<file path="src/rtl/lift_pkg.sv">
// Shared lift definitions: car state codes as seen by the display block,
// travel direction and the at-floor helpers.
package lift_pkg;

   localparam logic [2:0] ST_F0   = 3'b000;
   localparam logic [2:0] ST_UP01 = 3'b001;
   localparam logic [2:0] ST_F1   = 3'b010;
   localparam logic [2:0] ST_UP12 = 3'b011;
   localparam logic [2:0] ST_F2   = 3'b100;
   localparam logic [2:0] ST_DN21 = 3'b101;
   localparam logic [2:0] ST_DN10 = 3'b110;

   localparam logic DIR_UP = 1'b0;
   localparam logic DIR_DN = 1'b1;

   function automatic logic is_floor(input logic [2:0] st);
      return (st == ST_F0) || (st == ST_F1) || (st == ST_F2);
   endfunction

   // At-floor codes are 2*floor, so the index is simply the upper two bits.
   function automatic logic [1:0] floor_idx(input logic [2:0] st);
      return st[2:1];
   endfunction

endpackage

</file>
<file path="src/rtl/lift_kontroler_if.sv">
// Call buttons in, car state / door / pending-call LEDs out.
// master drives the buttons and watches the car; slave is the controller.
interface lift_kontroler_if;
   logic [2:0] req;
   logic [2:0] tstanje;
   logic       vrata;
   logic [2:0] pending;

   modport master (output req, input tstanje, vrata, pending);
   modport slave  (input req, output tstanje, vrata, pending);
endinterface

</file>
<file path="src/rtl/lift_tajmer.sv">
// Loadable saturating down-counter. done_o marks the edge on which the
// count expires (counter at 1 or already at 0).
module lift_tajmer #(
   parameter int W = 4
) (
   input  logic         clk,
   input  logic         rst_n,
   input  logic         load_i,
   input  logic [W-1:0] load_val_i,
   input  logic         dec_i,
   output logic [W-1:0] cnt_o,
   output logic         done_o
);

   logic [W-1:0] cnt_q, cnt_d;

   always_comb begin
      cnt_d = cnt_q;
      if (load_i)
         cnt_d = load_val_i;
      else if (dec_i && (cnt_q != '0))
         cnt_d = cnt_q - W'(1);
   end

   always_ff @(posedge clk or negedge rst_n) begin
      if (!rst_n) cnt_q <= '0;
      else        cnt_q <= cnt_d;
   end

   assign cnt_o  = cnt_q;
   assign done_o = (cnt_q <= W'(1));

endmodule

</file>
<file path="src/rtl/lift_kontroler.sv">
// Three-floor lift car controller: call latch, SCAN scheduling, travel and
// door timing. Optional auto-return to F0 when idle: LIFT_IDLE_HOME_EN.
module lift_kontroler
   import lift_pkg::*;
#(
   parameter int TRAVEL_CYC = 50_000_000,
   parameter int DOOR_CYC   = 100_000_000,
   parameter int HOME_CYC   = 250_000_000
) (
   input  logic              clk,
   input  logic              rst_n,
   lift_kontroler_if.slave   bus
);

   localparam int TW = $clog2(TRAVEL_CYC + 1);
   localparam int DW = $clog2(DOOR_CYC + 1);

   logic [2:0] tstanje_q, tstanje_d;
   logic       vrata_q, vrata_d;
   logic [2:0] pending_q, pending_d;
   logic       dir_q, dir_d;

   logic          trav_load, trav_dec, trav_done;
   logic          door_load, door_dec, door_done;
   logic [TW-1:0] trav_cnt;
   logic [DW-1:0] door_cnt;

   logic       at_floor, own_hold;
   logic [1:0] cur;
   logic [2:0] cur_mask, set_bits, clr_bits, home_bits;

   assign at_floor = is_floor(tstanje_q);
   assign cur      = floor_idx(tstanje_q);
   assign cur_mask = 3'b001 << cur;
   // A press at the floor whose doors are open only extends the dwell.
   assign own_hold = at_floor && vrata_q && ((bus.req & cur_mask) != 3'b000);
   assign set_bits = (bus.req & ~(own_hold ? cur_mask : 3'b000)) | home_bits;

`ifdef LIFT_IDLE_HOME_EN
   localparam int HW = $clog2(HOME_CYC + 1);
   logic          idle_cond, home_done;
   logic [HW-1:0] home_cnt;

   assign idle_cond = ((tstanje_q == ST_F1) || (tstanje_q == ST_F2)) && !vrata_q &&
                      (pending_q == 3'b000) && (bus.req == 3'b000);
   assign home_bits = (idle_cond && home_done) ? 3'b001 : 3'b000;

   lift_tajmer #(.W(HW)) u_home (
      .clk(clk), .rst_n(rst_n),
      .load_i(!idle_cond), .load_val_i(HW'(HOME_CYC)), .dec_i(idle_cond),
      .cnt_o(home_cnt), .done_o(home_done)
   );
`else
   assign home_bits = 3'b000;
`endif

   always_comb begin
      tstanje_d = tstanje_q;
      vrata_d   = vrata_q;
      dir_d     = dir_q;
      clr_bits  = 3'b000;
      trav_load = 1'b0;
      trav_dec  = 1'b0;
      door_load = 1'b0;
      door_dec  = 1'b0;
      if (!at_floor) begin
         trav_dec = 1'b1;
         if (trav_done) begin
            case (tstanje_q)
               ST_UP01, ST_DN21: tstanje_d = ST_F1;
               ST_UP12:          tstanje_d = ST_F2;
               default:          tstanje_d = ST_F0;
            endcase
         end
      end else if (vrata_q) begin
         if (own_hold) begin
            door_load = 1'b1;
         end else begin
            door_dec = 1'b1;
            if (door_done) vrata_d = 1'b0;
         end
      end else if ((pending_q & cur_mask) != 3'b000) begin
         vrata_d   = 1'b1;
         door_load = 1'b1;
         clr_bits  = cur_mask;
      end else begin
         // Decision cycle: keep heading the same way while calls remain ahead.
         case (tstanje_q)
            ST_F0: if (pending_q[1] || pending_q[2]) begin
               tstanje_d = ST_UP01; dir_d = DIR_UP; trav_load = 1'b1;
            end
            ST_F2: if (pending_q[0] || pending_q[1]) begin
               tstanje_d = ST_DN21; dir_d = DIR_DN; trav_load = 1'b1;
            end
            default: if ((dir_q == DIR_UP) && pending_q[2]) begin
               tstanje_d = ST_UP12; trav_load = 1'b1;
            end else if (pending_q[0]) begin
               tstanje_d = ST_DN10; dir_d = DIR_DN; trav_load = 1'b1;
            end else if (pending_q[2]) begin
               tstanje_d = ST_UP12; dir_d = DIR_UP; trav_load = 1'b1;
            end
         endcase
      end
      pending_d = (pending_q | set_bits) & ~clr_bits;
   end

   always_ff @(posedge clk or negedge rst_n) begin
      if (!rst_n) begin
         tstanje_q <= ST_F0;
         vrata_q   <= 1'b0;
         pending_q <= 3'b000;
         dir_q     <= DIR_UP;
      end else begin
         tstanje_q <= tstanje_d;
         vrata_q   <= vrata_d;
         pending_q <= pending_d;
         dir_q     <= dir_d;
      end
   end

   lift_tajmer #(.W(TW)) u_travel (
      .clk(clk), .rst_n(rst_n),
      .load_i(trav_load), .load_val_i(TW'(TRAVEL_CYC)), .dec_i(trav_dec),
      .cnt_o(trav_cnt), .done_o(trav_done)
   );

   lift_tajmer #(.W(DW)) u_door (
      .clk(clk), .rst_n(rst_n),
      .load_i(door_load), .load_val_i(DW'(DOOR_CYC)), .dec_i(door_dec),
      .cnt_o(door_cnt), .done_o(door_done)
   );

   assign bus.tstanje = tstanje_q;
   assign bus.vrata   = vrata_q;
   assign bus.pending = pending_q;

endmodule

</file>
<file path="src/flat_wrapper.sv">
// flat-port wrapper written by rule: the top's interface ports become plain ports
module lift_kontroler_flat import lift_pkg::*;
#(
   parameter int TRAVEL_CYC = 50_000_000,
   parameter int DOOR_CYC   = 100_000_000,
   parameter int HOME_CYC   = 250_000_000
)
  (clk, rst_n, bus_req, bus_tstanje, bus_vrata, bus_pending);
  lift_kontroler_if bus_i ();
  input  logic clk;
  input  logic rst_n;
  input wire logic [$bits(bus_i.req)-1:0] bus_req;
  output wire logic [$bits(bus_i.tstanje)-1:0] bus_tstanje;
  output wire logic [$bits(bus_i.vrata)-1:0] bus_vrata;
  output wire logic [$bits(bus_i.pending)-1:0] bus_pending;
  assign bus_i.req = bus_req;
  assign bus_tstanje = bus_i.tstanje;
  assign bus_vrata = bus_i.vrata;
  assign bus_pending = bus_i.pending;
  lift_kontroler #(.TRAVEL_CYC(TRAVEL_CYC), .DOOR_CYC(DOOR_CYC), .HOME_CYC(HOME_CYC)) u_core (.clk(clk), .rst_n(rst_n), .bus(bus_i));
endmodule
</file>
<file path="config.mk">
export PLATFORM = asap7
export DESIGN_NAME = lift_kontroler_flat
export DESIGN_NICKNAME = d
export VERILOG_FILES = /design/src/rtl/lift_pkg.sv /design/src/rtl/lift_kontroler_if.sv /design/src/rtl/lift_tajmer.sv /design/src/rtl/lift_kontroler.sv /design/src/flat_wrapper.sv
export SDC_FILE = /design/constraint.sdc
export NUM_CORES = 1
export LEC_CHECK = 0
export BUFFER_PORTS_ARGS = -buffer_cell BUFx3_ASAP7_75t_R
export CAP_MARGIN = 10
export CORE_MARGIN = 1.2
export CORE_UTILIZATION = 36
export CORNER = TC
export CTS_CLUSTER_DIAMETER = 10
export DETAILED_ROUTE_END_ITERATION = 16
export PLACE_DENSITY = 0.64
export SLEW_MARGIN = 20
export SYNTH_ARGS = -nofsm -noshare
export SYNTH_HDL_FRONTEND = slang
export SYNTH_SLANG_ARGS = --single-unit
</file>
<file path="constraint.sdc">
# times in ps, capacitances in fF
create_clock -name clk -period 830 [get_ports clk]
set_clock_uncertainty 15 [all_clocks]
set_input_delay 41.5 -clock clk [delete_from_list [all_inputs] [get_ports clk]]
set_output_delay 41.5 -clock clk [all_outputs]
set_load 2 [all_outputs]
</file>
==> out/qor.csv, run 1 <==
metric;value;unit
CTS Buf Count;9;
antenna fix cells;0;
slowest stage delay, CP;74;ps
DRT iter0 DRCs;103;
most common cell in the netlist;DFFASRHQNx1;
Detailed Place HPWL;634.1;µm
Core Area;143.1;µm²
Min-Delay Path Class;input port to async pin;
Final min period;381.3;ps
Clock transition at path regs;20;ps
chip width;14.51;µm
top cell type's share of synthesized area;0.4379;
Worst path slowest cell;DFFASRHQNx1;
Pint;104.7;µW
all-layer global routing usage;0.05404;
DR pass1 iterations;3;
# fillers;699;
IO Pins;12;
Yosys warning total;1;
final std cells w/o fill;521;
Tightest Pin Transition;204.1;ps
Top delay family on crit path;simple AND/OR/NAND/NOR gates;
outcome;completed;
CP bufs+invs;0;
Die H;14.51;µm
Gate power share;0.169;
Layout area overhead;12.73;%
final setup TNS;0;ps
max-slew violation count;0;
Period Utilization, post-route;0.4594;
Yosys top cell by area;DFFASRHQNx1;
clock latency on the worst-skew pair;62;ps
gp weighted congestion;0.5183;
worst setup path class;register to register;
port bufs;11;
pwr/cell area;2620;mW/mm²
Flop pwr share;0.424;
top cells by count, synth;DFFASRHQNx1, NAND2x1, AND4x1, INVx1, AO21x1;
first-pass GRT wire length;1.504;mm
dpl cells;499;
remaining global-route overflow;0;
M3 wire length;466;µm
MaxCap Viol Count;0;
ANT nets after route;0;
maximum vdd drop;0.8310;mV
clock network fraction of total power;0.407;
P_leak;47.80;nW
Slew headroom;0.3621;
Final setup viols;0;
Routed WL;905;µm
FFs w/ async S/R, synth;1.000;
max frequency;2622;MHz
share of cells above drive strength 1;0.2633;
vias in the first global route;3280;
DRC viols;0;
largest net degree at the start of global routing;62;
CP Max Fanout;16;
Critical Path Sink Type;register;
Worst Path Required;860;ps
via count;3542;
sw power;51.22;µW
worst-path cell chain;AND4x1 > AND5x2 > AOI21x1 > AND5x1 > XNOR2x2 > AND2x2;
Avg Cell Area, Syn;0.1488;µm²
CTS root buf;BUFx4;
final layout net count;433;
post-synthesis sequential area ratio;0.4379;
Net Sw Frac;0.3284;
top cells by area, synth;DFFASRHQNx1, NAND2x1, AND4x1, AO21x1, XNOR2x2;
Resize count post-CTS;0;
CP startpoint kind;register;
Starting Density;0.3691;
buffer levels on the longest clock path;2;
Synth Flop Type;DFFASRHQNx1;
#FFs+latches synth;61;
M4 routed WL;47;µm
Final Hold Fails;0;
H-tree Lvls;3;
synthesized instance count;355;
area of the mapped netlist;52.81;µm²
Die ar.;210.6;µm²
CTS tree;done;
Std-Cell Rows;44;
unrepaired setup endpoints after global routing;no;
drt via density;6.798;
# clock sinks;61;
routed length per instance;1.737;µm
critical path arrival;411;ps
Yosys cell types;40;
wl on M2;375;µm
power by group through the flow:
stage | combinational (mW) | clock (mW) | sequential (mW)
6_report | 0.0264 | 0.0634 | 0.0661
4_1_cts | 0.0265 | 0.0644 | 0.0661
5_1_grt | 0.0279 | 0.0671 | 0.0665
2_1_floorplan | 0.0222 | 0 | 0.0672
3_3_place_gp | 0.0257 | 0 | 0.0678
3_5_place_dp | 0.0260 | 0 | 0.0679
logic make-up (layout without fill, tap and decap cells):
logic type / after synthesis / in the layout / synth area share
AND/OR/NAND/NOR: 150 / 150 / 0.2758
AO/OA/AOI/OAI: 77 / 77 / 0.1621
flip-flops: 61 / 61 / 0.4379
buffers and inverters: 43 / 61 / 0.05329
XOR/XNOR: 23 / 23 / 0.07013
other: 1 / 61 / 0.0008283
cell type report:
| cell class | instances | area [µm²] | share of cell area |
|---|---|---|---|
| flip-flops and latches | 61 | 23.12 | 0.3884 |
| well taps | 88 | 2.566 | 0.04311 |
| multi-input cells | 250 | 26.83 | 0.4506 |
| inverters | 28 | 1.298 | 0.02180 |
| clock inverters | 3 | 0.2333 | 0.003919 |
| clock buffers | 13 | 1.414 | 0.02376 |
| tie cells | 61 | 2.668 | 0.04482 |
| repair buffers | 17 | 1.400 | 0.02351 |
worst reg2reg max path, delay by kind of cell, from the launching register on:
kind / cells / stage delay, ps
simple gates: 4 / 195
flops: 1 / 74
compound gates: 1 / 50
xor+xnor: 1 / 30
cell usage in the layout (no fill, tap or decap), types with 11 or more instances in the layout:
master,n
DFFASRHQNx1,61
TIEHIx1,61
NAND2x1,36
INVx1,25
AND4x1,25
AO21x1,24
AND3x1,20
AND2x2,17
OA21x2,15
OR3x1,12
XNOR2x2,12
AOI21x1,12
OAI21x1,11
BUFx3,11
layer usage:
layer / global-route usage / part of all wire / vias to the layer above
M3: 0.1091 / 0.51 / 135
M5: 0.01334 / 0.018 / 0
M2: 0.1228 / 0.41 / 2042
M7: 0 / 0 / -
M1: - / - / 1343
M6: 0 / 0 / 0
M4: 0.01747 / 0.052 / 22
what timing repair did:
action | 4_1_cts | 5_1_grt
setup buffers | 0 | 0
hold buffers | 6 | 0
endpoints found under the hold margin | 36 | 0
metrics by stage:
step / setup slack [ps] / total power [mW] / instance area (µm²) / hold WS (ps) / utilization
2_1_floorplan: 498.6 / 0.08937 / 55.43 / 5.337 / -
3_3_place_gp: 458.6 / 0.09344 / 57.45 / 42.26 / 0.4015
3_5_place_dp: 453.6 / 0.09388 / 57.45 / 42.63 / 0.4015
4_1_cts: 452.0 / 0.1570 / 59.53 / 12.01 / 0.4161
5_1_grt: 440.7 / 0.1615 / 59.53 / 11.58 / 0.4161
6_report: 448.7 / 0.1560 / 59.53 / 6.856 / 0.4161
flip-flops by register name, summed over array words and instances, names as in the netlist:
| register | count |
|---|---|
| u_core.u_door.cnt_o | 27 |
| u_core.u_travel.cnt_o | 26 |
| u_core.bus.pending | 3 |
| u_core.bus.tstanje | 3 |
| u_core.bus.vrata | 1 |
| u_core.dir_q | 1 |
final timing paths:
path                                                       start                               endpoint  slack [ps]  depth (start not counted)
setup / recovery            u_core.u_travel.cnt_o[4]$_DFFE_PN0P_  u_core.u_travel.cnt_o[11]$_DFFE_PN0P_         449                          6
hold / removal                                             rst_n    u_core.u_door.cnt_o[15]$_DFFE_PN0P_           7                          2
setup reg to reg            u_core.u_travel.cnt_o[4]$_DFFE_PN0P_  u_core.u_travel.cnt_o[11]$_DFFE_PN0P_         449                          6
hold reg to reg            u_core.u_travel.cnt_o[25]$_DFFE_PN0P_  u_core.u_travel.cnt_o[25]$_DFFE_PN0P_          42                          1
max in group asynchronous                                  rst_n   u_core.u_travel.cnt_o[8]$_DFFE_PN0P_         741                          2
min in group clk                                      bus_req[0]        u_core.bus.pending[0]$_DFF_PN0_          15                          5
Power figures use the tool's default switching activity.
==> run 2, diff against run 1 <==
Settings changed: PLACE_DENSITY 0.64 to 0.66.
Clock period 830 ps to 330 ps, I/O delays scaled along.
==> out/qor.csv, run 2 (synthesis gave the netlist of run 1 again) <==
metric;value;unit
Period Utilization, post-route;0.9896;
max FFs per register;27;
chip width;14.51;µm
Critical Path Sink Type;register;
Detailed Place HPWL;710.3;µm
r2r worst-path depth;7;
CTS root buf;BUFx4;
CTS Buf Count;9;
Final min period;326.6;ps
antenna fix cells;0;
port bufs;11;
worst-path cell chain;AND4x1 > AND5x2 > AOI21x1 > BUFx6f > AND5x1 > XNOR2x2 > AND2x2;
H-tree Lvls;3;
area of the multi-input gates;26.86;µm²
Final setup viols;0;
# fillers;696;
via count;3792;
worst setup path class;register to register;
vias in the first global route;3591;
P_leak;61.75;nW
Worst path slowest cell;DFFASRHQNx1;
final layout net count;500;
CP Max Fanout;16;
overall power;446.1;µW
IO Pins;12;
r2r setup slk;3;ps
final core utilization;0.4625;
gp weighted congestion;0.5074;
commonest non-fill, non-tap cells in the layout;BUFx3, DFFASRHQNx1, TIEHIx1;
max-slew violation count;0;
Die ar.;210.6;µm²
Clock transition at path regs;22;ps
ANT nets after route;0;
DRT iter0 DRCs;87;
clock latency on the worst-skew pair;63;ps
slowest stage delay, CP;74;ps
Crit Reg-Reg Startpoint;u_core.u_travel.cnt_o[0]$_DFFE_PN0P_;
share of cells above drive strength 1;0.3660;
commonest non-fill, non-tap cell in the layout;BUFx3;
CTS tree;done;
routed length per instance;1.672;µm
critical path arrival;357;ps
Starting Density;0.3691;
Worst Path Required;360;ps
first-pass GRT wire length;1.644;mm
crit path to;u_core.u_travel.cnt_o[11]$_DFFE_PN0P_;
Core Area;143.1;µm²
CP Launch Point;u_core.u_travel.cnt_o[0]$_DFFE_PN0P_;
outcome;completed;
dpl cells;552;
Min-Delay Path Class;input port to register;
max frequency;3062;MHz
maximum vdd drop;2.198;mV
pwr/cell area;6742;mW/mm²
Final Hold Fails;0;
DRC viols;0;
all-layer global routing usage;0.05943;
FF-to-FF End;u_core.u_travel.cnt_o[11]$_DFFE_PN0P_;
final std cells w/o fill;588;
Routed WL;983;µm
register area;23.12;µm²
Std-Cell Rows;44;
DR pass1 iterations;3;
Tightest Pin Transition;110.4;ps
remaining global-route overflow;0;
Die H;14.51;µm
Slew headroom;0.6551;
largest net degree at the start of global routing;62;
MaxCap Viol Count;0;
Layout area overhead;25.29;%
drt via density;6.449;
# clock sinks;61;
CP startpoint kind;register;
buffer levels on the longest clock path;2;
-- run 2: cell types whose count changed in the layout (fill, tap and decap cells not counted), sizes merged --
cell  delta
INV      -2
BUF     +69
-- run 2: power breakdown --
group          leakage [nW]  internal, mW  total [mW]  switching [mW]
logic                  49.3        0.0436      0.0898          0.0462
registers              9.73         0.155       0.161         0.00575
clock network          2.75         0.116       0.195          0.0798
-- run 2: layer usage --
metal	wire length, µm	vias up	track usage
M1	-	1477	-
M2	378	2148	0.1265
M3	526	147	0.1269
M4	59	20	0.02067
M5	19	0	0.01353
M6	0	0	0
M7	0	-	0
-- run 2: how the worst min path moves through the flow --
stage,end,cells past startpoint,startpoint
2_1_floorplan,u_core.bus.pending[0]$_DFF_PN0_,0,rst_n
3_3_place_gp,u_core.bus.pending[2]$_DFF_PN0_,3,bus_req[2]
3_5_place_dp,u_core.bus.pending[2]$_DFF_PN0_,3,bus_req[2]
4_1_cts,u_core.bus.pending[2]$_DFF_PN0_,6,bus_req[2]
5_1_grt,u_core.bus.pending[2]$_DFF_PN0_,6,bus_req[2]
6_report,u_core.bus.pending[2]$_DFF_PN0_,6,bus_req[2]
-- run 2: layout make-up --
cell class / count / area share
clock inverters: 1 / 0.001322
clock buffers: 15 / 0.03063
repair buffers: 84 / 0.1135
well taps: 88 / 0.03878
multi-input cells: 250 / 0.4059
inverters: 28 / 0.02005
tie cells: 61 / 0.04033
flip-flops and latches: 61 / 0.3495
-- run 2: metrics by stage --
stage               setup TNS (ps)  area, µm²  setup WS, ps  hold slack (ps)
finish                           0      66.16         3.421            6.603
global route               -0.5486      66.16       -0.5486            5.145
CTS                              0      65.35         2.029            4.544
detailed placement               0      62.26         8.142            24.86
global placement                 0      62.26         10.81            24.26
floorplan                        0      55.43        0.8781           -19.66
-- run 2: critical path, delay by kind of cell (launching register included) --
kind                   cells  cell delay (ps)
AO/OA/AOI/OAI              1               13
XOR/XNOR                   1               30
buffers and inverters      1               27
flip-flops                 1               74
AND/OR/NAND/NOR            4              146
-- run 2: repair_timing --
action / CTS / global route
endpoints found under the hold margin: 64 / 0
hold buffers: 12 / 0
setup buffers: 0 / 8
setup endpoints to repair: 0 / 17
==> run 3, diff against run 2 <==
Settings changed: ABC_AREA set to 1.
==> out/qor.csv, run 3 <==
metric;value;unit
CTS Buf Count;9;
commonest non-fill, non-tap cell in the layout;BUFx3;
Die ar.;247.1;µm²
most common cell in the netlist;NAND2x1;
vias in the first global route;4493;
top cell type's share of synthesized area;0.3620;
Min-Delay Path Class;input port to async pin;
pre-CTS setup slack;-1.394;ps
wl on M2;422;µm
gp weighted congestion;0.5695;
Period Utilization, post-route;0.9668;
commonest non-fill, non-tap cells in the layout;BUFx3, NAND2x1, DFFASRHQNx1, TIEHIx1, INVx1;
final worst slack;10.96;ps
Synth Flop Type;DFFASRHQNx1;
Std-Cell Rows;48;
maximum vdd drop;1.546;mV
CP Max Fanout;8;
M4 routed WL;67;µm
chip width;15.72;µm
buffer levels on the longest clock path;2;
antenna fix cells;0;
all-layer global routing usage;0.06096;
critical path arrival;349;ps
first-pass GRT wire length;1.984;mm
top cells by area, synth;DFFASRHQNx1, NAND2x1, OAI21x1, NOR2x1, NAND3x1;
Clock transition at path regs;20;ps
CTS root buf;BUFx4;
clock latency on the worst-skew pair;63;ps
Crit Reg-Reg Startpoint;u_core.u_travel.cnt_o[0]$_DFFE_PN0P_;
# clock sinks;61;
port bufs;11;
post-synthesis sequential area ratio;0.3620;
Tightest Pin Transition;99.19;ps
worst setup path class;register to register;
area of the mapped netlist;63.88;µm²
routed length per instance;1.588;µm
Final min period;319.0;ps
Routed WL;1.169;mm
Placed Area;76.05;µm²
overall power;417.1;µW
FF-to-FF End;u_core.u_travel.cnt_o[19]$_DFFE_PN0P_;
Die H;15.72;µm
outcome;completed;
share of cells above drive strength 1;0.3078;
P_leak;76.97;nW
Final Hold Fails;0;
largest net degree at the start of global routing;62;
Yosys warning total;1;
#FFs+latches synth;61;
pwr/cell area;5203;mW/mm²
DRC viols;0;
Yosys top cell by area;DFFASRHQNx1;
CP startpoint kind;register;
remaining global-route overflow;0;
r2r worst-path depth;11;
FFs w/ async S/R, synth;1.000;
synthesized instance count;468;
max FFs per register;27;
ANT nets after route;0;
Critical Path Sink Type;register;
CP Launch Point;u_core.u_travel.cnt_o[0]$_DFFE_PN0P_;
crit path to;u_core.u_travel.cnt_o[19]$_DFFE_PN0P_;
Avg Cell Area, Syn;0.1365;µm²
M3 wire length;655;µm
Starting Density;0.3725;
final layout net count;640;
Final setup viols;0;
H-tree Lvls;3;
CTS tree;done;
Yosys cell types;33;
DRT iter0 DRCs;70;
MaxCap Viol Count;0;
DR pass1 iterations;4;
top cells by count, synth;NAND2x1, DFFASRHQNx1, INVx1;
Worst Path Required;360;ps
r2r setup slk;11;ps
fin area;80.16;µm²
max frequency;3134;MHz
Layout area overhead;25.50;%
drt via density;6.061;
unrepaired setup endpoints after global routing;no;
Slew headroom;0.6900;
Detailed Place HPWL;899.2;µm
Core Area;171.5;µm²
via count;4461;
max-slew violation count;0;
IO Pins;12;
==> run 3: worst min path at each step <==
| stage | start | end | slack [ps] | cells past startpoint |
|---|---|---|---|---|
| floorplan | rst_n | u_core.bus.pending[0]$_DFF_PN0_ | -20 | 0 |
| global placement | bus_req[2] | u_core.bus.pending[2]$_DFF_PN0_ | 40 | 4 |
| detailed placement | bus_req[2] | u_core.bus.pending[2]$_DFF_PN0_ | 40 | 4 |
| CTS | bus_req[2] | u_core.bus.pending[2]$_DFF_PN0_ | 4 | 6 |
| global route | bus_req[2] | u_core.bus.pending[2]$_DFF_PN0_ | 4 | 6 |
| finish | rst_n | u_core.u_travel.cnt_o[9]$_DFFE_PN0P_ | 4 | 5 |
==> run 3: final cells by class <==
cell class                      instances  area (µm²)
Multi-Input combinational cell        337       36.99
Sequential cell                        61       23.12
Fill cell                             831       91.30
Clock buffer                           16       1.764
Tap cell                               96       2.799
Inverter                               61       3.033
Timing Repair Buffer                  104       9.783
Tie cell                               61       2.668
==> run 3: layer usage <==
metal,global-route usage,share of wire,vias to the layer above
M1,-,-,1796
M5,0.01374,0.021,0
M6,0,0,0
M4,0.01989,0.057,29
M7,0,0,-
M3,0.1378,0.56,156
M2,0.1224,0.36,2480
==> run 3: per-stage QoR <==
| step | hold WS, ps | std cells | utilization | setup TNS, ps |
|---|---|---|---|---|
| detailed placement | 40.14 | 697 | 0.4435 | -5.834 |
| global placement | 39.88 | 697 | 0.4435 | 0 |
| floorplan | -19.66 | 528 | - | -30.28 |
| global route | 4.111 | 736 | 0.4675 | 0 |
| CTS | 4.150 | 728 | 0.4619 | -0.1810 |
| finish | 4.429 | 736 | 0.4675 | 0 |
==> run 3: kinds of logic after synthesis <==
kind of cell | count (synthesis) | share of synthesized area
xor+xnor | 16 | 0.04017
simple gates | 223 | 0.3602
compound gates | 98 | 0.1721
other cells | 1 | 0.0006848
buf+inv | 69 | 0.06483
flops | 61 | 0.3620
==> run 3: power breakdown <==
group	switching, mW	internal (mW)
registers	0.00454	0.148
clock network	0.0767	0.0932
logic	0.0543	0.0403
total	0.135	0.282
==> run 3: what timing repair did <==
action / in CTS / in global routing
endpoints found under the hold margin: 64 / 0
pin swaps: 0 / 11
hold buffers: 10 / 0
endpoints found under the setup margin: 6 / 30
setup buffers: 5 / 8
cloned: 0 / 0
==> run 3: critical path: stages, from the launching register on <==
cell and delay (ps):
DFFASRHQNx1 69, NAND2x1 32, NOR2x2 18, AND2x4 24, INVx3 11, NOR2x2 13
AOI21x1 18, BUFx6f 26, BUFx6f 19, AND2x2 25, AOI21x1 13, NAND2x1 15
